`config.mk`:
```
export PLATFORM = ihp-sg13g2
export DESIGN_NAME = mem_port_arbiter
export DESIGN_NICKNAME = d
export VERILOG_FILES = /design/src/rtl/mem_port_arbiter.sv
export SDC_FILE = /design/constraint.sdc
export NUM_CORES = 1
export LEC_CHECK = 0
export BUFFER_PORTS_ARGS = -buffer_cell sg13g2_buf_1
export CORE_ASPECT_RATIO = 1.2
export CORE_UTILIZATION = 52
export DETAILED_ROUTE_END_ITERATION = 8
export PLACE_DENSITY_LB_ADDON = 0.1
export SYNTH_ARGS = -nofsm -noshare
export SYNTH_HDL_FRONTEND = slang
export SYNTH_SLANG_ARGS = --single-unit
```
`constraint.sdc`:
```
create_clock -name clk -period 2.2 [get_ports clk]
set_input_delay 0.44 -clock clk [delete_from_list [all_inputs] [get_ports clk]]
set_output_delay 0.44 -clock clk [all_outputs]
set_load 0.05 [all_outputs]
```
`src/rtl/mem_port_arbiter.sv`:
```
// -----------------------------------------------------------------------------
// mem_port_arbiter
//
// Shares one memory port between an instruction-fetch requester (I) and a
// load/store requester (D). Data accesses normally win, but after STARVE_MAX
// consecutive data grants issued while a fetch was waiting, the fetch is
// served next. Each access is registered onto the mem_* port, held stable
// until mem_ready, and completed with a one-cycle pulse (if_valid / d_done).
// One idle cycle (the pulse cycle) separates transactions so the requester
// can drop or renew its request before the arbiter samples again.
//
// Ports
//   clk, rst_n               clock, asynchronous active-low reset
//   if_req/if_addr           fetch request (held until if_valid) and address
//   if_rdata/if_valid        fetched word and completion pulse
//   d_req/d_we/d_addr        load/store request (held until d_done)
//   d_wdata/d_wstrb          store data and byte enables
//   d_rdata/d_done           load data and completion pulse
//   mem_req/mem_we/mem_addr  shared memory request, write enable, address
//   mem_wdata/mem_wstrb      memory write data and byte enables
//   mem_rdata/mem_ready      memory read data and completion
//   stall_if/stall_d         pipeline stalls while a request is outstanding
// -----------------------------------------------------------------------------
module mem_port_arbiter #(
    parameter int ADDR_W     = 32,
    parameter int DATA_W     = 32,
    parameter int STARVE_MAX = 4
) (
    input  logic                clk,
    input  logic                rst_n,
    // fetch side
    input  logic                if_req,
    input  logic [ADDR_W-1:0]   if_addr,
    output logic [DATA_W-1:0]   if_rdata,
    output logic                if_valid,
    // data side
    input  logic                d_req,
    input  logic                d_we,
    input  logic [ADDR_W-1:0]   d_addr,
    input  logic [DATA_W-1:0]   d_wdata,
    input  logic [DATA_W/8-1:0] d_wstrb,
    output logic [DATA_W-1:0]   d_rdata,
    output logic                d_done,
    // shared memory port
    output logic                mem_req,
    output logic                mem_we,
    output logic [ADDR_W-1:0]   mem_addr,
    output logic [DATA_W-1:0]   mem_wdata,
    output logic [DATA_W/8-1:0] mem_wstrb,
    input  logic [DATA_W-1:0]   mem_rdata,
    input  logic                mem_ready,
    // pipeline stalls
    output logic                stall_if,
    output logic                stall_d
);

    localparam int         STRB_W     = DATA_W / 8;
    localparam logic [3:0] STARVE_LIM = 4'(STARVE_MAX);

    localparam logic [1:0] S_IDLE  = 2'd0;
    localparam logic [1:0] S_GNT_I = 2'd1;
    localparam logic [1:0] S_GNT_D = 2'd2;

    logic [1:0]        state_q,      state_d;
    logic              mem_req_q,    mem_req_d;
    logic              mem_we_q,     mem_we_d;
    logic [ADDR_W-1:0] mem_addr_q,   mem_addr_d;
    logic [DATA_W-1:0] mem_wdata_q,  mem_wdata_d;
    logic [STRB_W-1:0] mem_wstrb_q,  mem_wstrb_d;
    logic [DATA_W-1:0] if_rdata_q,   if_rdata_d;
    logic              if_valid_q,   if_valid_d;
    logic [DATA_W-1:0] d_rdata_q,    d_rdata_d;
    logic              d_done_q,     d_done_d;
    logic [3:0]        starve_cnt_q, starve_cnt_d;

    logic pulse_cycle;
    logic fetch_starved;

    // The completion-pulse cycle is idle on purpose: the requester has not yet
    // had a chance to drop or renew its request.
    assign pulse_cycle   = if_valid_q | d_done_q;
    assign fetch_starved = starve_cnt_q >= STARVE_LIM;

    always_comb begin
        // NOTE: every next-state signal starts from a hold/default value so no
        // path through the case leaves one unassigned, which would infer a latch.
        state_d      = state_q;
        mem_req_d    = mem_req_q;
        mem_we_d     = mem_we_q;
        mem_addr_d   = mem_addr_q;
        mem_wdata_d  = mem_wdata_q;
        mem_wstrb_d  = mem_wstrb_q;
        if_rdata_d   = if_rdata_q;
        d_rdata_d    = d_rdata_q;
        starve_cnt_d = starve_cnt_q;
        if_valid_d   = 1'b0;
        d_done_d     = 1'b0;

        case (state_q)
            S_IDLE: begin
                // mem_ready is deliberately not looked at here.
                if (!pulse_cycle) begin
                    if (d_req && (!if_req || !fetch_starved)) begin
                        state_d     = S_GNT_D;
                        mem_req_d   = 1'b1;
                        mem_we_d    = d_we;
                        mem_addr_d  = d_addr;
                        mem_wdata_d = d_wdata;
                        mem_wstrb_d = d_wstrb;
                        // Only grants that overtake a waiting fetch count.
                        if (if_req && !fetch_starved) begin
                            starve_cnt_d = starve_cnt_q + 4'd1;
                        end
                    end else if (if_req) begin
                        state_d      = S_GNT_I;
                        mem_req_d    = 1'b1;
                        mem_we_d     = 1'b0;
                        mem_addr_d   = if_addr;
                        mem_wdata_d  = '0;
                        mem_wstrb_d  = '0;
                        starve_cnt_d = 4'd0;
                    end
                end
            end

            S_GNT_I: begin
                if (mem_ready) begin
                    state_d    = S_IDLE;
                    mem_req_d  = 1'b0;
                    if_rdata_d = mem_rdata;
                    if_valid_d = 1'b1;
                end
            end

            S_GNT_D: begin
                if (mem_ready) begin
                    state_d   = S_IDLE;
                    mem_req_d = 1'b0;
                    // Stores leave the last loaded value in place.
                    if (!mem_we_q) begin
                        d_rdata_d = mem_rdata;
                    end
                    d_done_d  = 1'b1;
                end
            end

            default: begin
                state_d   = S_IDLE;
                mem_req_d = 1'b0;
            end
        endcase
    end

    always_ff @(posedge clk or negedge rst_n) begin
        if (!rst_n) begin
            state_q      <= S_IDLE;
            mem_req_q    <= 1'b0;
            mem_we_q     <= 1'b0;
            mem_addr_q   <= '0;
            mem_wdata_q  <= '0;
            mem_wstrb_q  <= '0;
            if_rdata_q   <= '0;
            if_valid_q   <= 1'b0;
            d_rdata_q    <= '0;
            d_done_q     <= 1'b0;
            starve_cnt_q <= 4'd0;
        end else begin
            // NOTE: non-blocking assignments so every register samples the
            // pre-edge values, independent of statement order.
            state_q      <= state_d;
            mem_req_q    <= mem_req_d;
            mem_we_q     <= mem_we_d;
            mem_addr_q   <= mem_addr_d;
            mem_wdata_q  <= mem_wdata_d;
            mem_wstrb_q  <= mem_wstrb_d;
            if_rdata_q   <= if_rdata_d;
            if_valid_q   <= if_valid_d;
            d_rdata_q    <= d_rdata_d;
            d_done_q     <= d_done_d;
            starve_cnt_q <= starve_cnt_d;
        end
    end

    assign mem_req   = mem_req_q;
    assign mem_we    = mem_we_q;
    assign mem_addr  = mem_addr_q;
    assign mem_wdata = mem_wdata_q;
    assign mem_wstrb = mem_wstrb_q;
    assign if_rdata  = if_rdata_q;
    assign if_valid  = if_valid_q;
    assign d_rdata   = d_rdata_q;
    assign d_done    = d_done_q;

    assign stall_if  = if_req & ~if_valid_q;
    assign stall_d   = d_req & ~d_done_q;

endmodule

```
# [After elaboration in Yosys (flattened, before gate mapping)]
# Index checks and enable logic that the tools add are counted.
[classes] order_cmp=1 n_mul=0 mux=23 n_div=0 n_shift=0 addsub=1 n_bitwise=7 n_reduce_logical=13 n_eq_ne=6
[ops] op="two-way mux 32 bit" count=4
[ops] op="two-way mux 4 bit" count=4
[ops] op="two-way mux 1 bit" count=9
[ops] op="AND reduction 3 bit" count=3
[ops] op="two-way mux 2 bit" count=4
[ops] op="adder 4 x 1 -> 4 bit (second input constant)" count=1
[ops] op="greater-or-equal comparator 4 x 3 -> 1 bit (second input constant)" count=1
[ops] op="!= test 2 x 1 -> 1 bit (second input constant)" count=2
[ops] op="NOT 1 bit" count=4
[ops] op="one-hot mux 2 bit (2 select lines)" count=1
[ops] op="AND reduction 4 bit" count=1
[ops] op="!= test 3 bit (second input constant)" count=1
[ops] op="AND 1 bit" count=2
[ops] op="equality test 2 x 1 -> 1 bit (second input constant)" count=1
[ops] op="equality test 2 bit (second input constant)" count=1
[ops] op="logical AND 1 bit" count=2
[ops] op="zero test 1 bit" count=2
[ops] op="zero test 2 bit" count=1
[ops] op="!= test 2 bit (second input constant)" count=1
[ops] op="one-hot mux 1 bit (2 select lines)" count=1
[ops] op="AND reduction 2 bit" count=1
[ops] op="nonzero test 2 bit" count=1
[ops] op="OR reduction 2 bit" count=1
[ops] op="logical OR 1 bit" count=1
[ops] op="bitwise OR 1 bit" count=1
[word_totals] rom_bits=0 out_inout_bits=138 mem_count=0 register_bits=142 input_bits=138 mem_bits_rw=0 word_cells=62 latchBits=0

# [Depth between registers and ports, before layout]
# Gate-level depths: netlist of run 1.
[depth] ltp_word=7 depth_mapped=7 mapped_depth_nobuf=4

# [Worst setup path after synthesis of run 1]
# OpenSTA, ideal clock, no wires.
[synth_timing] path_type="input to output" start="input d_req" end="output stall_d" required_ns=1.760 path_slack_ns=0.972 path_stages=1 path_buffers=0 arrival_ns=0.788 path_cell_list="nor2b_1"
[synth_via] elab_chain_len=1
[synth_lines] element="start, declared" line_no="37" source="input logic d_req,"
[synth_lines] element="AND 1 bit" line_no="195" source="assign stall_d = d_req & ~d_done_q;"
[synth_lines] element="end, declared" line_no="54" source="output logic stall_d"
# No other way between the ends.

# [Final worst setup path of run 1]
[layout_timing] start="register state_q[0]" end="register mem_wdata_q[31] (netlist: mem_wdata[31])"
[layout_via] elab_chain_len=2
[layout_lines] element="start, declared" line_no="64" source="logic [1:0] state_q, state_d;"
[layout_lines] element="start signal, assigned" line_no="170" source="state_q <= state_d;"
[layout_lines] element="zero test 2 bit" line_no="99" source="case (state_q)"
[layout_lines] element="AND reduction 3 bit (no source line)"
[layout_lines] element="end signal, assigned" line_no="174" source="mem_wdata_q <= mem_wdata_d;"
[layout_lines] element="end, declared" line_no="68" source="logic [DATA_W-1:0] mem_wdata_q, mem_wdata_d;"
# No other way between the ends.
# A chain may end at the register's enable or synchronous reset.

==> results of run 1 <==
cells in the mapped netlist:
| cell | number |
|---|---|
| buf_1 | 11 |
| nand2b_1 | 5 |
| nand3b_1 | 1 |
| nor4_2 | 1 |
| dfrbpq_1 | 142 |
| buf_8 | 3 |
| o21ai_1 | 39 |
| and3_1 | 1 |
| a22oi_1 | 69 |
| mux2_1 | 64 |
| a21o_1 | 1 |
| a21oi_1 | 1 |
| and2_1 | 3 |
| inv_1 | 71 |
| nor2_1 | 1 |
| nor4_1 | 1 |
| nor2b_1 | 4 |
| nand2_1 | 6 |
| buf_4 | 3 |
| buf_2 | 11 |
power groups by stage:
stage / clock (W) / sequential [W] / combinational [W]
final: 0.00308 / 0.00560 / 0.00410
after global routing: 0.00323 / 0.00570 / 0.00436
after CTS: 0.00310 / 0.00561 / 0.00414
after detailed placement: 0 / 0.00562 / 0.00413
after global placement: 0 / 0.00561 / 0.00406
after floorplan: 0 / 0.00741 / 0.00117
layout make-up:
type / count / area, um2
Fill cell: 849 / 5311
Clock buffer: 49 / 1504
Clock inverter: 14 / 76.20
Sequential cell: 142 / 6956
Timing Repair Buffer: 336 / 2493
Multi-Input combinational cell: 197 / 2506
Inverter: 71 / 386.5
worst paths after layout:
| path | from | endpoint | slack [ps] | depth (start not counted) |
|---|---|---|---|---|
| hold reg to reg | starve_cnt_q[3] | starve_cnt_q[3] | 280 | 1 |
| setup / recovery | state_q[0] | mem_wdata[31] | 770 | 6 |
| min in group asynchronous | rst_n | mem_wdata[20] | 450 | 1 |
| hold / removal | if_addr[22] | mem_addr[22] | 250 | 3 |
| setup reg to reg | state_q[0] | mem_wdata[31] | 770 | 6 |
| max in group asynchronous | rst_n | mem_addr[26] | 1190 | 4 |
flip-flops by register name (all words and copies together) (netlist names):
| name | flops |
|---|---|
| d_rdata | 32 |
| if_rdata | 32 |
| mem_addr | 32 |
| mem_wdata | 32 |
| mem_wstrb | 4 |
| starve_cnt_q | 4 |
| state_q | 2 |
| d_done | 1 |
| if_valid | 1 |
| mem_req | 1 |
| mem_we | 1 |
per-layer routing:
metal	vias to the layer above	routed length, um	GRT usage, %
Metal4	0	343	0
Metal3	78	10910	16.68
Metal2	2110	13150	27.11
Metal5	-	0	0
Metal1	2362	-	-
critical path, delay by kind of cell (launching register included):
| family | cells | cell delay (ps) |
|---|---|---|
| AO/OA/AOI/OAI | 1 | 120 |
| buffers and inverters | 3 | 460 |
| flip-flops | 1 | 220 |
| AND/OR/NAND/NOR | 2 | 500 |
placed cells by master (no fill, tap or decap), drive strengths merged:
master  Yosys  layout
dfrbpq    142     142
inv        71      85
nand3b      1       1
o21ai      39      39
mux2       64      64
a21oi       1       1
a21o        1       1
and3        1       1
nor2b       4       4
nand2b      5       5
and2        3       3
buf        28     385
nor4        2       2
nand2       6       6
nor2        1       1
a22oi      69      69
cells by family (layout without fill, tap and decap cells):
kind of cell	count (synthesis)	count (layout)
and+or+nand+nor	23	23
AOI/OAI and AO/OA	110	110
muxes	64	64
DFF	142	142
buffers and inverters	99	470
through the flow:
stage,hold slack [ps],std cells
floorplan,255.7,438
global placement,267.0,746
detailed placement,272.7,746
CTS,226.7,809
global route,221.5,809
finish,248.7,809
==> results.json, run 1 <==
{
  "synth.net_count": 576,
  "synth_comb_area_leader": "multiplexers",
  "synth_compound_area_share_pct": 11.09,
  "dp_slack_ps": 620.2,
  "n_tap_cell": 0,
  "final_area_mm2": 0.01392,
  "utilization_pct": 72.39,
  "cts_sinks": 142,
  "worst_ir_drop_vdd_uv": 14730,
  "drc": 0,
  "wire_per_inst_um": 30.18,
  "viasPerCell": 5.624,
  "ctsResizeCount": 0,
  "max_stage_delay_ps": 280,
  "fin_nets": 935,
  "worstSetupPathType": "reg -> reg",
  "grt_pass1_wl_mm": 36.55,
  "die_area_mm2": 0.03055,
  "synth_top_cell_area_share_pct": 68.60,
  "cts_buffers": 49,
  "ant_nets": 0,
  "intPower_w": 0.008460,
  "port_buffers": 275,
  "clk_latency_ps": 360,
  "cts_root_buffer": "buf_8",
  "postCtsSetupBuffers": 0,
  "ys_warn_count": 1,
  "worstSetupEndpointType": "flop",
  "synthCells": 438,
  "path_clk_slew_ps": 20,
  "dr.first_iter.drc_count": 188,
  "crit_chain": "nor4_2 -> and3_1 -> buf_1 -> buf_1 -> a22oi_1 -> inv_1",
  "worstPathRequired_ps": 2450,
  "area_growth_syn_to_layout_pct": 37.26,
  "crit_path_top_delay_cell": "and3_1",
  "grt_antenna_before_repair": 0,
  "finalPower_w": 0.01279,
  "synth_xor_area_share_pct": 0,
  "p_seq_share_pct": 43.8,
  "violations": "max-fanout violations",
  "finalMaxSlewViolations": 0,
  "tightest_slew_ps": 326.1,
  "worstSetupStartpointType": "flop",
  "yosys.area.top_type": "dfrbpq_1",
  "yosysUniqueCellTypes": 20,
  "power_density_mw_per_mm2": 918.3,
  "crit_top_cell": "buf_1",
  "pwr-share-clk_pct": 24.1,
  "drive_gt1_share_pct": 7.540,
  "max-slew-margin-rel_pct": 87.00,
  "tns_ps": 0,
  "status": "complete, but fails checks",
  "hp-class": "in -> reg",
  "overflow": 0,
  "synth.area.top_cells": "dfrbpq_1 69%, mux2_1 11%, a22oi_1 7.4%, inv_1 3.8%, o21ai_1 3.5%",
  "ys_seq_area_share_pct": 68.60,
  "muxShareOfSynthArea_pct": 11.45,
  "initial_core_util_pct": 52.74,
  "coreArea_mm2": 0.01923,
  "grt.total_usage_pct": 10.69,
  "fmax_ghz": 0.7014,
  "pwr-share-comb_pct": 32.1,
  "hold_viol_final": 0,
  "io_pins": 276,
  "cp_max_fo": 8,
  "row_count": 40,
  "gp_routability_congestion": 0.5912,
  "max_cap_viol_count": 0,
  "htree_levels": 5,
  "swShare_pct": 33.82,
  "chipHeight_um": 188.0,
  "clock_skew_ps": 5.523,
  "cp.arrival_ps": 1670,
  "grt_setup_unrepaired": "no",
  "grt_pass1_vias": 4950,
  "setup_viol": 0,
  "placed_area_mm2": 0.01234,
  "synthSimpleGateAreaFrac_pct": 2.147,
  "postCtsHoldBufs": 0,
  "p_switching_w": 0.004324,
  "finalCriticalPeriod_ps": 1426,
  "synth_area_mm2": 0.01014,
  "synth_area_per_cell_um2": 23.16,
  "drv_fanout": 1,
  "p_leak_nw": 441.4,
  "ys_ff_latch": 142,
  "wl_mm": 24.41,
  "vias": 4550,
  "chipWidth_um": 162.5,
  "hpwl_mm": 19.72,
  "cts_max_path_buffers": 3,
  "grt_max_degree": 17,
  "setup_ws_ps": 774.4,
  "timing.final.crit_share_pct": 64.80,
  "diodes": 0,
  "cts_tree": "built",
  "dr.pass1.iters": 4
}
No activity file was read; power rests on OpenSTA's default activity.
==> run 2, diff against run 1 <==
- ABC_AREA: default -> 1
- CORE_UTILIZATION: 52 -> 45
- clock period: 2.2 -> 1.2 ns (I/O delays scaled with it)
==> run 2 against run 1 <==
Net effect:
- the flow still finishes with violations (max-fanout violations)
- combinational power is 85% higher
- critical endpoint is now stall_if
- core utilization is 11 points lower
- synthesized area is 11% higher
- clock-buffer cell count stayed put
- first-iteration DRC count is 60% higher
- critical path depth is 4 lower
- via count is 21% higher
- clock skew is 2.0 ps lower
- worst hold slack worse by 200 ps
==> results.json, run 2 <==
{
  "status": "complete, but fails checks",
  "violations": "max-fanout violations",
  "ys_warn_count": 1,
  "rrSetupSlack_ps": 90,
  "hpwl_mm": 22.15,
  "row_count": 45,
  "synth_flop_cell": "dfrbpq_1",
  "wire_per_inst_um": 26.88,
  "ant_nets": 0,
  "final_area_mm2": 0.01506,
  "drive_gt1_share_pct": 12.62,
  "n_tap_cell": 0,
  "drv_fanout": 1,
  "synth_xor_area_share_pct": 0,
  "holdWs_ps": 50.02,
  "synth_common_cells": "142 x dfrbpq_1, 98 x nand3_1, 76 x inv_1, 76 x nand2_1, 74 x o21ai_1",
  "synthSimpleGateAreaFrac_pct": 19.29,
  "finalMaxSlewViolations": 0,
  "cp_max_fo": 3,
  "grt_setup_unrepaired": "no",
  "postCtsHoldBufs": 0,
  "chipHeight_um": 208.3,
  "critical_path_depth": 2,
  "power_density_mw_per_mm2": 1555,
  "yosysMostFrequentCell": "dfrbpq_1",
  "max-slew-margin-rel_pct": 89.54,
  "port_buffers": 275,
  "overflow": 0,
  "grt_max_degree": 17,
  "synth.net_count": 763,
  "fmax_ghz": 0.8735,
  "synthCells": 625,
  "grt_antenna_before_repair": 0,
  "r2r_end": "mem_addr[0]",
  "cts_tree": "built",
  "worstPathRequired_ps": 960,
  "area_growth_syn_to_layout_pct": 33.71,
  "final_common_cell": "buf_1",
  "synth_compound_area_share_pct": 8.939,
  "max_cap_viol_count": 0,
  "worstSetupStartpointType": "flop",
  "dr.pass1.iters": 4,
  "io_pins": 276,
  "synth_area_mm2": 0.01127,
  "coreArea_mm2": 0.02449,
  "htree_levels": 5,
  "ys_ff_latch": 142,
  "cp.buffers_inverters": 1,
  "clk_latency_ps": 360,
  "startpoint": "if_valid",
  "cts_sinks": 142,
  "max_stage_delay_ps": 240,
  "synth_comb_area_leader": "simple AND/OR/NAND/NOR gates",
  "p_leak_nw": 688.3,
  "r2r_start": "state_q[1]",
  "diodes": 0,
  "yosys.area.top_type": "dfrbpq_1",
  "wl_mm": 27.48,
  "clock_skew_ps": 3.536,
  "cts_buffers": 49,
  "ys_seq_area_share_pct": 61.75,
  "grt_pass1_vias": 5916,
  "path_clk_slew_ps": 20,
  "grt.total_usage_pct": 9.717,
  "viasPerCell": 5.391,
  "cp.arrival_ps": 900,
  "worstSetupPathType": "reg -> out",
  "tns_ps": 0,
  "placed_area_mm2": 0.01346,
  "initial_core_util_pct": 45.99,
  "cts_root_buffer": "buf_8",
  "chipWidth_um": 179.4,
  "crit_chain": "nor2_1 -> buf_1",
  "grt_pass1_wl_mm": 41.31,
  "hold_viol_final": 0,
  "reg2reg_depth": 8,
  "tightest_slew_ps": 262.2,
  "crit_end": "stall_if",
  "fin_nets": 1148,
  "synth_top_cell_area_share_pct": 61.75,
  "synth_area_per_cell_um2": 18.02,
  "dr.first_iter.drc_count": 301,
  "drc": 0,
  "cp_top_family": "buffers and inverters",
  "cts_max_path_buffers": 3,
  "crit_path_top_delay_cell": "buf_1",
  "hp-class": "in -> reg",
  "setup_viol": 0,
  "timing.final.crit_share_pct": 95.40,
  "fin_cells": 1022,
  "yosysUniqueCellTypes": 20,
  "vias": 5510,
  "mostFrequentLayoutCells": "335 x buf_1, 142 x dfrbpq_1, 98 x nand3_1, 90 x inv_1, 76 x nand2_1",
  "gp_routability_congestion": 0.5978,
  "worstSetupEndpointType": "primary output",
  "dp_cells": 957,
  "die_area_mm2": 0.03738,
  "synth.area.top_cells": "dfrbpq_1 62%, nand3_1 7.9%, o21ai_1 6.0%, nand2_1 4.9%, inv_1 3.7%",
  "finalCriticalPeriod_ps": 1145,
  "utilization_pct": 61.50,
  "worst_ir_drop_vdd_uv": 22500,
  "muxShareOfSynthArea_pct": 0
}
-- run 2: cell types whose count changed in the layout (fill, tap and decap cells not counted), moves of 4 or more --
cell / change
buf_4: +5
a21oi_1: +36
a22oi_1: -69
nand2_1: +70
nor2_1: +36
nand2_2: +33
o21ai_1: +35
inv_1: +5
mux2_1: -64
buf_1: +10
nand3_1: +98
buf_8: +4
buf_2: +20
-- run 2: power by group --
part           internal (W)  switching, W  total (W)
logic               0.00191       0.00569    0.00759
registers           0.00935      0.000797     0.0101
clock network       0.00398       0.00170    0.00568
total                0.0152       0.00818     0.0234
-- run 2: kinds of logic after synthesis --
| group | after synthesis |
|---|---|
| buf+inv | 119 |
| flops | 142 |
| simple gates | 253 |
| compound gates | 111 |
-- run 2: worst min path at each step --
stage | cells after the start | from | to
CTS | 3 | mem_rdata[20] | if_rdata[20]
global placement | 2 | starve_cnt_q[1] | starve_cnt_q[1]
floorplan | 2 | starve_cnt_q[1] | starve_cnt_q[1]
finish | 3 | d_wdata[14] | mem_wdata[14]
detailed placement | 2 | d_rdata[4] | d_rdata[4]
global route | 3 | d_wdata[14] | mem_wdata[14]
-- run 2: final cells by class --
type	instances	area [um2]
multi-input cells	364	3181
flip-flops and latches	142	6956
clock buffers	49	1504
fillers	1305	9431
repair buffers	375	2914
clock inverters	14	76.20
inverters	78	431.8
-- run 2: tightest hold or removal path: cells and delay by family --
kind / cells / cell delay [ps]
compound gates: 1 / 50
buf+inv: 2 / 80
-- run 2: what timing repair did --
item                                   in CTS  in global routing
setup buffers                               0                  2
setup endpoints to repair                   1                 19
pin swaps                                   0                  1
endpoints found under the hold margin       0                  0
gates resized for setup                     1                  2
-- run 2: per-layer routing --
layer	wire length, um	vias to the layer above	track usage [%]
Metal1	-	2917	-
Metal2	14750	2507	24.44
Metal3	12320	78	15.21
Metal4	354	8	0.1319
Metal5	49	-	0
-- run 2: through the flow --
| stage | total power [W] | worst slack, ps |
|---|---|---|
| after floorplan | 0.01598 | 158.2 |
| after global placement | 0.01764 | 96.74 |
| after detailed placement | 0.01781 | 41.66 |
| after CTS | 0.02355 | 31.82 |
| after global routing | 0.02445 | 3.845 |
| final | 0.02342 | 55.17 |
==> run 3, diff against run 2 <==
- CORE_UTILIZATION: 45 -> 54
- CTS_BUF_LIST: default -> sg13g2_buf_8
- clock period: 1.2 -> 1.42 ns (I/O delays scaled with it)
==> run 3 against run 2 <==
Net effect:
- the flow still finishes with violations (max-fanout violations)
- power decreased by 20%
- clock skew increased by 1.6 ps
- sequential power decreased by 15%
- combinational power decreased by 17%
- critical path depth increased by 6
- setup slack improved by 110 ps
- final area decreased by 3.4%
- wire length decreased by 2.7%
- clock-buffer cell count unchanged
==> results.json, run 3 (synthesis gave the netlist of run 2 again) <==
{
  "hold_viol_final": 0,
  "fmax_ghz": 0.7945,
  "intPower_w": 0.01198,
  "swShare_pct": 35.97,
  "drv_fanout": 1,
  "worstSetupEndpointType": "flop",
  "status": "complete, but fails checks",
  "worstSetupPathType": "reg -> reg",
  "fin_nets": 1145,
  "grt_setup_unrepaired": "no",
  "wl_metal4_um": 592,
  "power_density_mw_per_mm2": 1287,
  "die_area_mm2": 0.03224,
  "final_common_cell": "buf_1",
  "coreArea_mm2": 0.02038,
  "pwr-share-comb_pct": 33.8,
  "mostFrequentLayoutCells": "362 x buf_1, 142 x dfrbpq_1, 98 x nand3_1, 90 x inv_1, 76 x nand2_1",
  "row_count": 41,
  "chipWidth_um": 166.9,
  "cts_tree": "built",
  "diodes": 0,
  "initial_core_util_pct": 55.27,
  "dr.first_iter.drc_count": 272,
  "hpwl_mm": 21.75,
  "worstPathRequired_ps": 1580,
  "drive_gt1_share_pct": 9.715,
  "finalCriticalPeriod_ps": 1259,
  "postCtsSetupBuffers": 0,
  "pwr-share-clk_pct": 20.3,
  "chipHeight_um": 193.2,
  "clock_skew_ps": 5.087,
  "postCtsHoldBufs": 0,
  "wl_metal2_mm": 14.48,
  "worstSetupStartpointType": "flop",
  "grt_antenna_before_repair": 0,
  "setup_viol": 0,
  "ant_nets": 0,
  "wl_mm": 26.75,
  "cp.arrival_ps": 1420,
  "area_growth_syn_to_layout_pct": 29.10,
  "p_switching_w": 0.006733,
  "max_cap_viol_count": 0,
  "viasPerCell": 5.446,
  "finalMaxSlewViolations": 0,
  "finalPower_w": 0.01872,
  "worst_ir_drop_vdd_uv": 46550,
  "cts_sinks": 142,
  "grt_pass1_vias": 5794,
  "drc": 0,
  "cp_max_fo": 8,
  "dp_cells": 956,
  "dp_slack_ps": 166.5,
  "dr.pass1.iters": 4,
  "p_seq_share_pct": 45.9,
  "wire_per_inst_um": 26.25,
  "gp_routability_congestion": 0.6173,
  "clk_latency_ps": 300,
  "cts_max_path_buffers": 3,
  "setup_ws_ps": 161.4,
  "hp-class": "in -> reg",
  "tns_ps": 0,
  "p_leak_nw": 457.0,
  "io_pins": 276,
  "timing.final.crit_share_pct": 88.64,
  "vias": 5549,
  "max-slew-margin-rel_pct": 89.49,
  "n_tap_cell": 0,
  "grt_max_degree": 17,
  "overflow": 0,
  "port_buffers": 275,
  "cts_root_buffer": "buf_8",
  "grt_pass1_wl_mm": 40.86,
  "cts_buffers": 49,
  "path_clk_slew_ps": 30,
  "grt.total_usage_pct": 11.20,
  "ctsResizeCount": 0,
  "fin_cells": 1019,
  "fillers": 974,
  "violations": "max-fanout violations",
  "htree_levels": 5,
  "tightest_slew_ps": 263.5,
  "wl_metal3_mm": 11.67
}
-- run 3: critical path, cell delays in order (launching register included) --
cell and delay (ps):
dfrbpq_1 220, inv_2 60, nand2_2 80, nor2b_2 180, nand2_2 90, buf_2 140
buf_1 200, nand2_2 60, nand3_1 100
-- run 3: layer usage --
layer	GRT usage, %	up-vias	part of all wire [%]
Metal1	-	2914	-
Metal2	29.56	2535	54
Metal3	16.91	98	44
Metal4	0	2	2.2
Metal5	0	-	0.022
-- run 3: power by group through the flow --
stage          logic (W)  clock network, W  registers, W
2_1_floorplan    0.00227                 0        0.0112
4_1_cts          0.00639           0.00385       0.00859
5_1_grt          0.00679           0.00404       0.00872
3_5_place_dp     0.00637                 0       0.00861
6_report         0.00633           0.00380       0.00859
3_3_place_gp     0.00625                 0       0.00858
-- run 3: cell type report --
cell class,count,area (um2),share of cell area [%]
Inverter,78,431.8,2.969
Sequential cell,142,6956,47.83
Multi-Input combinational cell,364,3181,21.87
Clock buffer,49,1156,7.947
Clock inverter,14,76.20,0.5240
Timing Repair Buffer,372,2743,18.86
-- run 3: worst paths after layout --
check | start | end | slack, ps | depth (start not counted)
min in group asynchronous | rst_n | d_rdata[8] | 330 | 1
max in group asynchronous | rst_n | mem_addr[9] | 570 | 3
hold reg to reg | d_rdata[25] | d_rdata[25] | 290 | 2
setup reg to reg | state_q[0] | mem_addr[27] | 160 | 8
setup / recovery | state_q[0] | mem_addr[27] | 160 | 8
hold / removal | d_wdata[13] | mem_wdata[13] | 160 | 3
-- run 3: stage by stage --
step	hold WS, ps	util (%)	instance area (um2)
3_3_place_gp	270.3	65.31	13310
3_5_place_dp	281.7	65.31	13310
2_1_floorplan	261.3	-	11270
4_1_cts	145.7	71.35	14540
6_report	159.6	71.35	14540
5_1_grt	140.9	71.35	14540
